===== config.mk =====
export PLATFORM = ihp-sg13g2
export DESIGN_NAME = seq_pattern_tx_flat
export DESIGN_NICKNAME = d
export VERILOG_FILES = /design/src/rtl/seq_pattern_tx_if.sv /design/src/rtl/seq_pattern_tx.sv /design/src/flat_wrapper.sv
export SDC_FILE = /design/constraint.sdc
export NUM_CORES = 1
export LEC_CHECK = 0
export BUFFER_PORTS_ARGS = -buffer_cell sg13g2_buf_2
export CORE_AREA = 24 24 125 128
export DETAILED_ROUTE_END_ITERATION = 10
export DIE_AREA = 0 0 149 152
export PLACE_DENSITY = 0.73
export SYNTH_ARGS = -nofsm -noshare
export SYNTH_HDL_FRONTEND = slang
export SYNTH_SLANG_ARGS = --single-unit
export TNS_END_PERCENT = 10

===== constraint.sdc =====
create_clock -name clk -period 1.6 [get_ports clk]
set_input_delay 0.08 -clock clk [delete_from_list [all_inputs] [get_ports clk]]
set_output_delay 0.08 -clock clk [all_outputs]
set_load 0.05 [all_outputs]

===== src/rtl/seq_pattern_tx_if.sv =====
// Load/stream bundle for the serial pattern transmitter: the load fields flow in,
// and the serial bit stream plus status flow out.
interface seq_pattern_tx_if #(
    parameter int MAX_LEN = 8,
    parameter int LEN_W   = 4,
    parameter int CNT_W   = 4
);
    // Handshake: a load is taken on a rising edge where start=1 and ready=1
    // (len=0 is dropped); start while ready=0 is ignored, never queued.
    logic               start;
    logic [MAX_LEN-1:0] pattern;
    logic [LEN_W-1:0]   len;
    logic [CNT_W-1:0]   repeat_n;
    logic [CNT_W-1:0]   gap;
    logic               ready;
    logic               x;
    logic               x_valid;
    logic               last;
    logic               done;

    modport master (
        output start, pattern, len, repeat_n, gap,
        input  ready, x, x_valid, last, done
    );

    modport slave (
        input  start, pattern, len, repeat_n, gap,
        output ready, x, x_valid, last, done
    );
endinterface


===== src/rtl/seq_pattern_tx.sv =====
// Serial bit-pattern transmitter: shifts a loaded pattern out MSB-first on x,
// optionally repeated with idle gaps between repetitions.
module seq_pattern_tx #(
    parameter int   MAX_LEN  = 8,
    parameter int   LEN_W    = 4,
    parameter int   CNT_W    = 4,
    parameter logic IDLE_BIT = 1'b0
) (
    input  logic                clk,
    input  logic                reset,
    seq_pattern_tx_if.slave     bus,
    output logic [1:0]          state_dbg
);
    typedef enum logic [1:0] {
        IDLE = 2'd0,
        SEND = 2'd1,
        GAP  = 2'd2
    } state_t;

    state_t             state;
    logic [MAX_LEN-1:0] aligned_q;
    logic [MAX_LEN-1:0] sh;
    logic [LEN_W-1:0]   len_q;
    logic [LEN_W-1:0]   bits_left;
    logic [CNT_W-1:0]   rep_left;
    logic [CNT_W-1:0]   gap_q;
    logic [CNT_W-1:0]   gap_cnt;
    logic [LEN_W-1:0]   len_eff;
    logic [CNT_W-1:0]   rep_eff;
    logic [MAX_LEN-1:0] aligned_in;

    // The pattern is left-aligned so the bit on the wire is always sh[MSB].
    always_comb begin
        len_eff    = (bus.len > LEN_W'(MAX_LEN)) ? LEN_W'(MAX_LEN) : bus.len;
        rep_eff    = (bus.repeat_n == '0) ? CNT_W'(1) : bus.repeat_n;
        aligned_in = bus.pattern << (MAX_LEN - int'(len_eff));
    end

    assign state_dbg = state;

    always_ff @(posedge clk or posedge reset) begin
        if (reset) begin
            state       <= IDLE;
            aligned_q   <= '0;
            sh          <= '0;
            len_q       <= '0;
            bits_left   <= '0;
            rep_left    <= '0;
            gap_q       <= '0;
            gap_cnt     <= '0;
            bus.ready   <= 1'b1;
            bus.x       <= IDLE_BIT;
            bus.x_valid <= 1'b0;
            bus.last    <= 1'b0;
            bus.done    <= 1'b0;
        end else begin
            bus.done <= 1'b0;
            case (state)
                IDLE: begin
                    if (bus.start && (len_eff != '0)) begin
                        aligned_q   <= aligned_in;
                        sh          <= aligned_in;
                        len_q       <= len_eff;
                        bits_left   <= len_eff;
                        rep_left    <= rep_eff;
                        gap_q       <= bus.gap;
                        bus.x       <= aligned_in[MAX_LEN-1];
                        bus.x_valid <= 1'b1;
                        bus.last    <= (len_eff == LEN_W'(1));
                        bus.ready   <= 1'b0;
                        state       <= SEND;
                    end
                end
                SEND: begin
                    if (bits_left > LEN_W'(1)) begin
                        sh        <= sh << 1;
                        bus.x     <= sh[MAX_LEN-2];
                        bits_left <= bits_left - LEN_W'(1);
                        bus.last  <= (bits_left == LEN_W'(2));
                    end else if (rep_left > CNT_W'(1)) begin
                        rep_left <= rep_left - CNT_W'(1);
                        if (gap_q != '0) begin
                            gap_cnt     <= gap_q;
                            bus.x       <= IDLE_BIT;
                            bus.x_valid <= 1'b0;
                            bus.last    <= 1'b0;
                            state       <= GAP;
                        end else begin
                            sh        <= aligned_q;
                            bits_left <= len_q;
                            bus.x     <= aligned_q[MAX_LEN-1];
                            bus.last  <= (len_q == LEN_W'(1));
                        end
                    end else begin
                        bus.x       <= IDLE_BIT;
                        bus.x_valid <= 1'b0;
                        bus.last    <= 1'b0;
                        bus.done    <= 1'b1;
                        bus.ready   <= 1'b1;
                        state       <= IDLE;
                    end
                end
                GAP: begin
                    if (gap_cnt == CNT_W'(1)) begin
                        sh          <= aligned_q;
                        bits_left   <= len_q;
                        bus.x       <= aligned_q[MAX_LEN-1];
                        bus.x_valid <= 1'b1;
                        bus.last    <= (len_q == LEN_W'(1));
                        state       <= SEND;
                    end else begin
                        gap_cnt <= gap_cnt - CNT_W'(1);
                    end
                end
                default: begin
                    bus.ready   <= 1'b1;
                    bus.x       <= IDLE_BIT;
                    bus.x_valid <= 1'b0;
                    bus.last    <= 1'b0;
                    state       <= IDLE;
                end
            endcase
        end
    end
endmodule


===== src/flat_wrapper.sv =====
// flat-port wrapper written by rule: the top's interface ports become plain ports
module seq_pattern_tx_flat 
#(
    parameter int   MAX_LEN  = 8,
    parameter int   LEN_W    = 4,
    parameter int   CNT_W    = 4,
    parameter logic IDLE_BIT = 1'b0
)
  (clk, reset, state_dbg, bus_start, bus_pattern, bus_len, bus_repeat_n, bus_gap, bus_ready, bus_x, bus_x_valid, bus_last, bus_done);
  seq_pattern_tx_if #(.MAX_LEN(MAX_LEN), .LEN_W(LEN_W), .CNT_W(CNT_W)) bus_i ();
  input  logic clk;
  input  logic reset;
  output logic [1:0] state_dbg;
  input wire logic [$bits(bus_i.start)-1:0] bus_start;
  input wire logic [$bits(bus_i.pattern)-1:0] bus_pattern;
  input wire logic [$bits(bus_i.len)-1:0] bus_len;
  input wire logic [$bits(bus_i.repeat_n)-1:0] bus_repeat_n;
  input wire logic [$bits(bus_i.gap)-1:0] bus_gap;
  output wire logic [$bits(bus_i.ready)-1:0] bus_ready;
  output wire logic [$bits(bus_i.x)-1:0] bus_x;
  output wire logic [$bits(bus_i.x_valid)-1:0] bus_x_valid;
  output wire logic [$bits(bus_i.last)-1:0] bus_last;
  output wire logic [$bits(bus_i.done)-1:0] bus_done;
  assign bus_i.start = bus_start;
  assign bus_i.pattern = bus_pattern;
  assign bus_i.len = bus_len;
  assign bus_i.repeat_n = bus_repeat_n;
  assign bus_i.gap = bus_gap;
  assign bus_ready = bus_i.ready;
  assign bus_x = bus_i.x;
  assign bus_x_valid = bus_i.x_valid;
  assign bus_last = bus_i.last;
  assign bus_done = bus_i.done;
  seq_pattern_tx #(.MAX_LEN(MAX_LEN), .LEN_W(LEN_W), .CNT_W(CNT_W), .IDLE_BIT(IDLE_BIT)) u_core (.clk(clk), .reset(reset), .bus(bus_i), .state_dbg(state_dbg));
endmodule

Word level (Yosys, flattened, before mapping)
Index checks and enable logic that the tools add are counted.
- register bits: 42
- word-level logic and storage cells: 107
- mux-type cells: 54
- add/sub/neg operators: 4
- equality and inequality tests: 16
- reduce and logical (&&, ||, !) cells: 15
- bitwise gates (word level): 1
- shift-type cells: 1
- order comparisons: 3
- operators with widths (kind ; count):
    two-way mux 4 bit ; 14
    two-way mux 7 bit ; 5
    left shift 8 x 32 -> 8 bit ; 1
    two-way mux 1 bit ; 21
    one-hot mux 7 bit (3 select lines) ; 1
    one-hot mux 4 bit (2 select lines) ; 2
    equality test 4 x 1 -> 1 bit (second input constant) ; 3
    one-hot mux 1 bit (3 select lines) ; 4
    one-hot mux 4 bit (3 select lines) ; 1
    AND reduction 4 bit ; 3
    subtractor 4 x 1 -> 4 bit (second input constant) ; 3
    two-way mux 2 bit ; 5
    AND reduction 5 bit ; 2
    greater-than comparator 4 x 1 -> 1 bit (second input constant) ; 2
    != test 2 x 1 -> 1 bit (second input constant) ; 4
    nonzero test 4 bit ; 2
    != test 2 bit (second input constant) ; 3
    one-hot mux 2 bit (3 select lines) ; 1
    subtractor 4 x 4 -> 5 bit (first input constant) ; 1
    equality test 4 x 2 -> 1 bit (second input constant) ; 1
    greater-than comparator 4 bit (second input constant) ; 1
    zero test 4 bit ; 1
    AND reduction 2 bit ; 2
    nonzero test 2 bit ; 2
    9 further kinds ; 9

Depth between registers and ports, before layout
Gate-level depths: netlist of run 1.
- word-level depth: 6
- mapped depth: 9
- mapped depth without buffers: 6

Least setup slack after synthesis of run 1
Ideal clock, no wire load.
- path type: register -> register
- start point: register u_core.state[0], in the netlist u_core.state_dbg[0]
- end point: register u_core.sh[6]
- slack: 0.356 ns
- buffers on the path: 2
- period minus slack after synthesis: 1.244 ns
- cell stages (with the launch flop): 8
- arrival time: 1.122 ns
- library setup time: 0.122 ns
- path through: dfrbpq_1 -> buf_2 -> nor2b_1 -> buf_2 -> nor3_1 -> a221oi_1 -> o21ai_1 -> mux2_1
- cells in the longest elaborated chain, start to end: 3
- elaborated cells between the ends (all ways): 10
- RTL lines (what ; line ; text):
    start, declared ; seq_pattern_tx.sv:20 ; state_t state;
    start signal, assigned ; seq_pattern_tx.sv:43 ; state <= IDLE;
    start signal, assigned ; seq_pattern_tx.sv:71 ; state <= SEND;
    start signal, assigned ; seq_pattern_tx.sv:87 ; state <= GAP;
    equality test 2 x 1 -> 1 bit (tied with other cells) ; seq_pattern_tx.sv:58 ; case (state)
    != test 3 x 1 -> 1 bit (no source line) (tied with other cells) ; - ;
    AND reduction 5 bit (no source line) ; - ;
    end signal, assigned ; seq_pattern_tx.sv:62 ; sh <= aligned_in;
    end signal, assigned ; seq_pattern_tx.sv:76 ; sh <= sh << 1;
    end signal, assigned ; seq_pattern_tx.sv:89 ; sh <= aligned_q;
    end, declared ; seq_pattern_tx.sv:22 ; logic [MAX_LEN-1:0] sh;
Several ways; a longest one is shown, not always the timed one.
A chain may end at the register's enable or synchronous reset.

Worst setup path in the final report of run 1
- start point: register u_core.rep_left[1]
- end point: register u_core.sh[2]
- cells in the longest elaborated chain, start to end: 3
- RTL lines (what ; line ; text):
    start, declared ; seq_pattern_tx.sv:25 ; logic [CNT_W-1:0] rep_left;
    start signal, assigned ; seq_pattern_tx.sv:65 ; rep_left <= rep_eff;
    start signal, assigned ; seq_pattern_tx.sv:81 ; rep_left <= rep_left - CNT_W'(1);
    greater-than comparator 4 x 1 -> 1 bit ; seq_pattern_tx.sv:80 ; end else if (rep_left > CNT_W'(1)) begin
    != test 3 x 1 -> 1 bit (no source line) ; - ;
    AND reduction 5 bit (no source line) ; - ;
    end signal, assigned ; seq_pattern_tx.sv:76 ;
    end signal, assigned ; seq_pattern_tx.sv:89 ;
    end signal, assigned ; seq_pattern_tx.sv:105 ; sh <= aligned_q;
Every way passes these cells.

==> flow_summary.json, run 1 <==
{
  "status": "finished clean",
  "grt_pass1_wl_um": 16000,
  "wl_metal4_um": 365,
  "p_per_area_nw_per_um2": 829,
  "synth.area.top_cells": "dfrbpq_1, o21ai_1, mux2_1, a21oi_1, nand2_1",
  "first_pass_iters": 4,
  "dieArea_um2": 22600,
  "crit_chain": "or3_1, nand2b_1, nor2_1, o21ai_1, buf_1, a21oi_1, a21o_1",
  "ys_types": 36,
  "metal2_length_um": 5040,
  "row_count": 26,
  "route.detailed.drc": 0,
  "die_h_um": 152,
  "grt_max_degree": 9,
  "ant_nets": 0,
  "synth_ff_type": "dfrbpq_1",
  "slowest_delay_ps": 270,
  "finalSetupViolCount": 0,
  "worstMarginPinSlew_ps": 324,
  "yosys.area.top_type": "dfrbpq_1",
  "worst_path_max_delay_cell": "o21ai_1",
  "netlist_instances": 332,
  "clock_path_buffers": 2,
  "drt-initial-drc-count": 226,
  "final_nets": 407,
  "dp_hpwl_um": 7660,
  "drv_fanout": 0,
  "skew_ps": 11.9,
  "antenna_found_initial": 0,
  "rsz0062_at_grt": "no",
  "synth_compound_area_frac": 0.193,
  "worstPathArrival_ps": 1460,
  "drt-wirelength-per-cell_um": 25.4,
  "gr-total-overflow": 0,
  "post-synth-top-count-cell": "o21ai_1",
  "die_w_um": 149,
  "layout-drive-gt1-share": 0.121,
  "htreeDepth": 3,
  "post_cts.repair.setup_buffers": 0,
  "root_buffer": "buf_4",
  "hp-class": "in2reg",
  "yosys_register_bits": 41,
  "ys_seq_area_frac": 0.403,
  "place.port_buffers": 29,
  "fmax_ghz": 0.744,
  "cp_data_required_time_ps": 1720,
  "end_kind": "register",
  "clock_latency_ps": 230,
  "numCtsBuffers": 9,
  "synth_xor_area_frac": 0.00583,
  "cp_top_family": "compound AO/OA/AOI/OAI gates",
  "routed-via-count": 2608,
  "fill_cells": 588,
  "fin_tns_setup_ps": 0,
  "core_area_um2": 9910,
  "critPathKind": "reg2reg",
  "gp_congestion": 0.516,
  "io_pins": 30,
  "finalHoldViolations": 0,
  "fin_crit_ps": 1340,
  "antennaDiodeCount": 0,
  "clk_pin_slew_worst_paths_ps": 50,
  "synth_fp_nets": 355,
  "utilization": 0.544,
  "ir_drop_mv": 6.70,
  "synthSimpleGateAreaFrac": 0.236,
  "maxCapViolCount": 0,
  "cts.sinks": 41,
  "p_leak_nw": 301,
  "ys_warn_count": 1,
  "cts_hold_buf": 0,
  "path_buf_inv": 1,
  "synth_area_um2": 4980,
  "areaGrowthSynthToFinish_pct": 8.27,
  "ys_top_cells_by_count": "o21ai_1, dfrbpq_1, nand2_1",
  "final_max_slew_viol_count": 0,
  "synth_mux_area_frac": 0.0773,
  "syn_area_per_cell_um2": 15.0,
  "wl_um": 9890,
  "start_kind": "register",
  "post_cts_resized": 0,
  "cts_tree": "built",
  "synth_comb_area_leader": "simple AND/OR/NAND/NOR gates",
  "viasPerCell": 6.70,
  "cp_max_fo": 8,
  "wl_metal3_um": 4470,
  "grt_use_total": 0.0611,
  "yosysTopAreaCellShare": 0.403,
  "initial_core_util": 0.503,
  "grt_pass1_vias": 2570,
  "relSlewSlack": 0.871,
  "tap-cell-count": 0,
  "finalCritPeriodShare": 0.840
}
==> where the power goes <==
group          internal (mW)  total [mW]  switching [mW]
clock network          0.220       0.468           0.248
logic                  0.723        1.71           0.989
registers               2.04        2.29           0.248
total                   2.99        4.47            1.48
==> final timing paths <==
kind | endpoint | start | slack (ps) | cells after the start
max in group asynchronous | u_core.bits_left[3] | reset | 980 | 4
worst max register to register | u_core.sh[2] | u_core.rep_left[1] | 260 | 7
min in group asynchronous | u_core.gap_q[0] | reset | 160 | 2
worst min register to register | u_core.aligned_q[2] | u_core.aligned_q[2] | 300 | 2
worst min-delay path | u_core.gap_q[2] | bus_gap[2] | 40 | 2
worst max-delay path | u_core.sh[2] | u_core.rep_left[1] | 260 | 7
==> kinds of logic (layout without fill, tap and decap cells) <==
kind of cell,count (synthesis),in the layout
compound gates,95,95
simple gates,129,129
buf+inv,46,103
xor+xnor,2,2
mux,19,19
flops,41,41
==> cell type report <==
class	instances	area, um^2	share of cell area
Clock buffer	9	131	0.0242
Timing Repair Buffer	67	543	0.101
Multi-Input combinational cell	245	2550	0.473
Inverter	20	122	0.0226
Sequential cell	41	2010	0.373
Clock inverter	7	38.1	0.00707
==> cells in the final DEF, fill, tap and decap left out, types with 2 or more instances in the layout <==
master,synthesis,layout
nor4_1,6,6
nand2_1,25,25
nand3_1,11,11
a221oi_1,8,8
a21oi_1,23,23
nor2_2,2,2
a22oi_1,14,14
dfrbpq_1,41,41
nor3_1,15,15
mux4_1,2,2
nand3b_1,5,5
nor2_1,22,22
and2_1,5,5
mux2_1,17,17
nand2b_1,8,8
inv_1,19,26
or2_1,6,6
a21o_1,8,8
buf_4,1,9
nor2b_1,10,10
or4_1,3,3
buf_1,12,36
nand4_1,4,4
o21ai_1,42,42
or3_1,2,2
buf_2,9,31
==> layer usage <==
layer / vias up / part of all wire / track usage
Metal2: 1213 / 0.51 / 0.152
Metal5: - / 0.0014 / 0
Metal3: 71 / 0.45 / 0.0976
Metal1: 1322 / - / -
Metal4: 2 / 0.037 / 0
==> sequential cells by signal, indices dropped and copies added, names as in the netlist <==
name              flops
u_core.sh             7
u_core.bus.ready      1
u_core.rep_left       4
u_core.gap_cnt        4
u_core.bus.done       1
u_core.bus.x          1
u_core.aligned_q      8
u_core.len_q          4
u_core.bits_left      4
u_core.state_dbg      2
u_core.bus.last       1
u_core.gap_q          4
==> through the flow <==
| step | hold WS (ps) | power (mW) | area [um^2] | instances | setup WS (ps) |
|---|---|---|---|---|---|
| after CTS | 29.3 | 4.48 | 5390 | 389 | 260 |
| after global routing | 13.3 | 4.77 | 5390 | 389 | 132 |
| after floorplan | 203 | 3.71 | 4980 | 332 | 356 |
| final | 41.5 | 4.47 | 5390 | 389 | 255 |
| after global placement | 273 | 3.95 | 5220 | 373 | 306 |
| after detailed placement | 276 | 4.01 | 5220 | 373 | 259 |
(Power assumes the default switching activity.)
==> run 2: changes to the inputs <==
--- a/config.mk
+++ b/config.mk
@@ -9,7 +9,7 @@
 export CORE_AREA = 24 24 125 128
 export DETAILED_ROUTE_END_ITERATION = 10
 export DIE_AREA = 0 0 149 152
-export PLACE_DENSITY = 0.73
+export PLACE_DENSITY = 0.76
 export SYNTH_ARGS = -nofsm -noshare
 export SYNTH_HDL_FRONTEND = slang
 export SYNTH_SLANG_ARGS = --single-unit
==> constraint.sdc (replaced) <==
create_clock -name clk -period 1.2 [get_ports clk]
set_input_delay 0.06 -clock clk [delete_from_list [all_inputs] [get_ports clk]]
set_output_delay 0.06 -clock clk [all_outputs]
set_load 0.05 [all_outputs]
==> run 2 against run 1 <==
Net effect:
- highest routed layer unchanged
- hold slack worse by 16 ps
- flip-flop and latch count unchanged
- sequential share of layout area shrank 0.99 points
- wire length decreased by 3.5%
- power is 36% higher
- critical path depth fell by 1
- first-iteration DRC count is 17% higher
- largest cell class unchanged
- combinational power is 42% higher
- critical endpoint unchanged
- maximum frequency is 15% higher
- register-to-register slack worse by 230 ps
==> flow_summary.json, run 2 (synthesis results as in run 1) <==
{
  "cts_tree": "built",
  "areaGrowthSynthToFinish_pct": 11.7,
  "total_power_mw": 6.07,
  "postPlaceCellArea_um2": 5350,
  "crit_chain": "nor3_2, o21ai_1, o21ai_1, buf_2, buf_1, a21o_1",
  "grt_pass1_wl_um": 15200,
  "core_area_um2": 9910,
  "hold_path_end": "u_core.gap_q[1]",
  "wl_um": 9550,
  "hp-class": "in2reg",
  "finalSetupViolCount": 0,
  "antenna_found_initial": 0,
  "first_pass_iters": 4,
  "finalCritPeriodShare": 0.975,
  "critPathKind": "reg2reg",
  "reg2reg_to": "u_core.sh[2]",
  "top_regs": "u_core.aligned_q (8), u_core.sh (7)",
  "route.detailed.drc": 0,
  "holdPathStages": 2,
  "postLayoutSetupSlackWorst_ps": 30.3,
  "layout-drive-gt1-share": 0.163,
  "worstPathArrival_ps": 1290,
  "clock_path_buffers": 2,
  "slowest_delay_ps": 200,
  "grt_use_total": 0.0579,
  "numCtsBuffers": 9,
  "drv_fanout": 0,
  "die_w_um": 149,
  "place.port_buffers": 29,
  "highest_layer": "Metal5",
  "fin_cells": 405,
  "grt_pass1_vias": 2535,
  "clk_pin_slew_worst_paths_ps": 50,
  "tap-cell-count": 0,
  "wl_metal4_um": 362,
  "cp_max_fo": 8,
  "dieArea_um2": 22600,
  "largest_reg_flops": 8,
  "crit_top_cell": "o21ai_1",
  "gp_congestion": 0.504,
  "whs_ps": 25.9,
  "ir_drop_mv": 6.40,
  "worst_path_max_delay_cell": "dfrbpq_1",
  "drt-initial-drc-count": 264,
  "reg2regPathDepth": 6,
  "die_h_um": 152,
  "skew_ps": 6.29,
  "clock_latency_ps": 230,
  "row_count": 26,
  "status": "finished clean",
  "antennaDiodeCount": 0,
  "viasPerCell": 6.48,
  "finalHoldViolations": 0,
  "top_register": "u_core.aligned_q",
  "cts.sinks": 41,
  "rrSetupSlack_ps": 30,
  "wl_metal3_um": 4170,
  "relSlewSlack": 0.872,
  "gr-total-overflow": 0,
  "p_leak_nw": 300,
  "ant_nets": 0,
  "start_kind": "register",
  "fin_crit_ps": 1170,
  "io_pins": 30,
  "htreeDepth": 3,
  "root_buffer": "buf_4",
  "fmax_ghz": 0.855,
  "worstMarginPinSlew_ps": 320,
  "drt-wirelength-per-cell_um": 23.6,
  "worst_hold_startpoint": "bus_gap[1]",
  "final_area_um2": 5560,
  "r2r_start": "u_core.bits_left[2]",
  "initial_core_util": 0.503,
  "metal2_length_um": 4970,
  "dp_hpwl_um": 7470,
  "final_nets": 423,
  "rsz0062_at_grt": "yes",
  "dp.cells": 388,
  "layout_common_cells": "o21ai_1, buf_1, buf_2, dfrbpq_1, inv_1",
  "p_per_area_nw_per_um2": 1090,
  "end_kind": "register",
  "grt_max_degree": 9,
  "routed-via-count": 2626,
  "dp_worst_setup_slack_ps": 21.0,
  "cp_data_required_time_ps": 1320,
  "final_max_slew_viol_count": 0,
  "maxCapViolCount": 0
}
## run 2: worst max-delay path by stage
stage | depth (start not counted) | slack, ps | from | end
final | 6 | 30 | u_core.bits_left[2] | u_core.sh[2]
after global routing | 7 | -30 | u_core.gap_cnt[1] | u_core.sh[4]
after CTS | 7 | 6 | u_core.gap_cnt[2] | u_core.sh[4]
after detailed placement | 7 | 20 | u_core.gap_cnt[2] | u_core.sh[4]
after global placement | 6 | 30 | u_core.state_dbg[1] | u_core.sh[6]
after floorplan | 8 | 0.1 | u_core.state_dbg[1] | u_core.sh[1]
## run 2: worst max-delay path, delay by kind of cell, from the launching register on
kind | cells | cell delay, ps
AOI/OAI and AO/OA | 3 | 380
and+or+nand+nor | 1 | 200
buffers and inverters | 2 | 270
DFF | 1 | 200
## run 2: stage by stage
stage | TNS [ps] | utilization
5_1_grt | -81.6 | 0.562
3_3_place_gp | 0 | 0.540
6_report | 0 | 0.562
2_1_floorplan | 0 | -
4_1_cts | 0 | 0.558
3_5_place_dp | 0 | 0.540
## run 2: layer usage
metal,global-route usage,up-vias
Metal1,-,1349
Metal2,0.147,1210
Metal3,0.0897,63
Metal4,0,4
Metal5,0,-
## run 2: layout make-up
class                   count  area (um^2)
fillers                   551         4340
multi-input cells         245         2560
flip-flops and latches     41         2020
repair buffers             83          691
clock buffers               9          131
inverters                  20          122
clock inverters             7         38.1
## run 2: repair_timing
action                                  CTS  global route
setup buffers                             0             1
hold endpoints to repair                  0             0
endpoints found under the setup margin    0            17
gates resized for setup                   0            14
hold buffers                              0             0
## run 2: power breakdown
group | internal (mW) | switching [mW]
clock | 0.293 | 0.318
combinational | 1.06 | 1.36
sequential | 2.74 | 0.301
total | 4.10 | 1.98
==> run 3: changes to the inputs <==
--- a/config.mk
+++ b/config.mk
@@ -5,11 +5,12 @@
 export SDC_FILE = /design/constraint.sdc
 export NUM_CORES = 1
 export LEC_CHECK = 0
+export ABC_AREA = 1
 export BUFFER_PORTS_ARGS = -buffer_cell sg13g2_buf_2
-export CORE_AREA = 24 24 125 128
+export CORE_AREA = 24 24 120 123
 export DETAILED_ROUTE_END_ITERATION = 10
-export DIE_AREA = 0 0 149 152
-export PLACE_DENSITY = 0.76
+export DIE_AREA = 0 0 144 147
+export PLACE_DENSITY = 0.77
 export SYNTH_ARGS = -nofsm -noshare
 export SYNTH_HDL_FRONTEND = slang
 export SYNTH_SLANG_ARGS = --single-unit
==> run 3 against run 2 <==
Net effect:
- die area decreased by 6.5%
- flip-flop and latch count unchanged
- largest cell class unchanged
- critical endpoint is now u_core.bits_left[0]
- non-clock buffer count decreased by 9
- clock skew increased by 1.9 ps
- wire length decreased by 9.5%
- final area decreased by 5.3%
- largest power group unchanged
- power increased by 1.8%
- hold slack improved by 13 ps
- sequential share of layout area increased by 1.9 points
- register-to-register slack improved by 40 ps
- sequential power about the same
==> flow_summary.json, run 3 <==
{
  "yosys_register_bits": 41,
  "maxCapViolCount": 0,
  "fmax_ghz": 0.884,
  "syn_area_per_cell_um2": 13.2,
  "first_pass_iters": 4,
  "cts.sinks": 41,
  "total_power_mw": 6.18,
  "dp.cells": 397,
  "relSlewSlack": 0.914,
  "yosys.area.top_type": "dfrbpq_1",
  "ant_nets": 0,
  "synth_ff_type": "dfrbpq_1",
  "viasPerCell": 5.65,
  "wl_um": 8640,
  "top_register": "u_core.aligned_q",
  "postPlaceCellArea_um2": 4980,
  "htreeDepth": 3,
  "fin_cells": 420,
  "p_per_area_nw_per_um2": 1170,
  "gp_congestion": 0.498,
  "p_leak_nw": 261,
  "worstMarginPinSlew_ps": 216,
  "worst_hold_startpoint": "bus_pattern[0]",
  "skew_ps": 8.19,
  "areaGrowthSynthToFinish_pct": 17.8,
  "layout-drive-gt1-share": 0.176,
  "grt_pass1_wl_um": 14100,
  "finalCritPeriodShare": 0.943,
  "fin_crit_ps": 1130,
  "ys_types": 25,
  "worstPathArrival_ps": 1240,
  "tap-cell-count": 0,
  "clock_path_buffers": 2,
  "place.port_buffers": 29,
  "grt_max_degree": 9,
  "layout_common_cells": "nand2_1, inv_1, dfrbpq_1, o21ai_1, buf_2",
  "final_common_cell": "nand2_1",
  "root_buffer": "buf_4",
  "top_regs": "u_core.aligned_q (8), u_core.sh (7)",
  "clk_pin_slew_worst_paths_ps": 50,
  "antenna_found_initial": 0,
  "antennaDiodeCount": 0,
  "ir_drop_mv": 15.1,
  "row_count": 25,
  "final_area_um2": 5270,
  "initial_core_util": 0.493,
  "grt_pass1_vias": 2452,
  "cp_max_fo": 6,
  "ys_seq_area_frac": 0.449,
  "netlist_instances": 338,
  "cp_data_required_time_ps": 1310,
  "synth.area.top_cells": "dfrbpq_1, nand2_1, o21ai_1, nor2_1, inv_1",
  "route.detailed.drc": 0,
  "gr-total-overflow": 0,
  "die_w_um": 144,
  "r2r_start": "u_core.state_dbg[0]",
  "grt_use_total": 0.0578,
  "critPathKind": "reg2reg",
  "post-synth-top-count-cell": "nand2_1",
  "cts_tree": "built",
  "start_kind": "register",
  "drt-initial-drc-count": 174,
  "drt-wirelength-per-cell_um": 20.6,
  "status": "finished clean",
  "core_area_um2": 9070,
  "drv_fanout": 0,
  "dp_hpwl_um": 6970,
  "final_nets": 438,
  "io_pins": 30,
  "finalSetupViolCount": 0,
  "hp-class": "in2reg",
  "finalHoldViolations": 0,
  "end_kind": "register",
  "routed-via-count": 2371,
  "die_h_um": 147,
  "final_max_slew_viol_count": 0,
  "startpoint": "u_core.state_dbg[0]",
  "ys_warn_count": 1,
  "rsz0062_at_grt": "yes",
  "dieArea_um2": 21200,
  "final-seq-area_um2": 2010,
  "clock_latency_ps": 230,
  "multi_input_area_um2": 2130,
  "fill_cells": 520,
  "synth_fp_nets": 361,
  "whs_ps": 38.7,
  "largest_reg_flops": 8,
  "ys_top_cells_by_count": "nand2_1, dfrbpq_1, inv_1",
  "synth_area_um2": 4470,
  "yosysTopAreaCellShare": 0.449,
  "numCtsBuffers": 9
}
## run 3: area by class of cell
type	count	area share
Clock inverter	7	0.00723
Sequential cell	41	0.382
Inverter	45	0.0493
Clock buffer	9	0.0248
Multi-Input combinational cell	244	0.404
Timing Repair Buffer	74	0.132
## run 3: final timing paths
check / to / slack (ps) / cells past startpoint
setup / recovery: u_core.bits_left[0] / 70 / 10
hold / removal: u_core.aligned_q[0] / 40 / 3
setup reg to reg: u_core.bits_left[0] / 70 / 10
hold reg to reg: u_core.bus.ready / 300 / 2
max in group asynchronous: u_core.aligned_q[6] / 660 / 4
min in group asynchronous: u_core.bits_left[2] / 150 / 2
## run 3: metal layers
layer,vias up,global-route usage,routed length (um)
Metal1,1295,-,-
Metal2,1028,0.145,4580
Metal3,48,0.0927,3810
Metal4,0,0,244
Metal5,-,0,0
## run 3: timing repair
item | 4_1_cts | 5_1_grt
setup endpoints to repair | 0 | 20
gates resized for setup | 0 | 5
endpoints found under the hold margin | 4 | 1
hold buffers | 4 | 1
setup buffers | 0 | 2
## run 3: logic make-up after synthesis
kind of cell / count (synthesis) / share of synthesized area
multiplexers: 3 / 0.0122
flip-flops: 41 / 0.449
AND/OR/NAND/NOR: 169 / 0.308
XOR/XNOR: 2 / 0.00649
AO/OA/AOI/OAI: 70 / 0.147
buffers and inverters: 53 / 0.0767
## run 3: worst max-delay path: stages, from the launching register on
cell and delay [ps]:
dfrbpq_2 220, inv_4 40, nor2_2 80, buf_2 120
buf_1 110, nor2_2 50, buf_1 130, nand2_1 60
nand3_1 100, nand2_1 60, o21ai_1 50
## run 3: report_power, final
| group | total (mW) | internal, mW | switching (mW) |
|---|---|---|---|
| Combinational | 2.52 | 1.00 | 1.52 |
| Clock | 0.622 | 0.293 | 0.328 |
| Sequential | 3.04 | 2.78 | 0.260 |
## run 3: stage by stage
| stage | setup TNS [ps] | utilization | worst slack (ps) |
|---|---|---|---|
| floorplan | 0 | - | 32.1 |
| global placement | 0 | 0.549 | 22.2 |
| detailed placement | 0 | 0.549 | 9.43 |
| CTS | 0 | 0.575 | 46.8 |
| global route | -99.5 | 0.581 | -34.2 |
| finish | 0 | 0.581 | 68.8 |
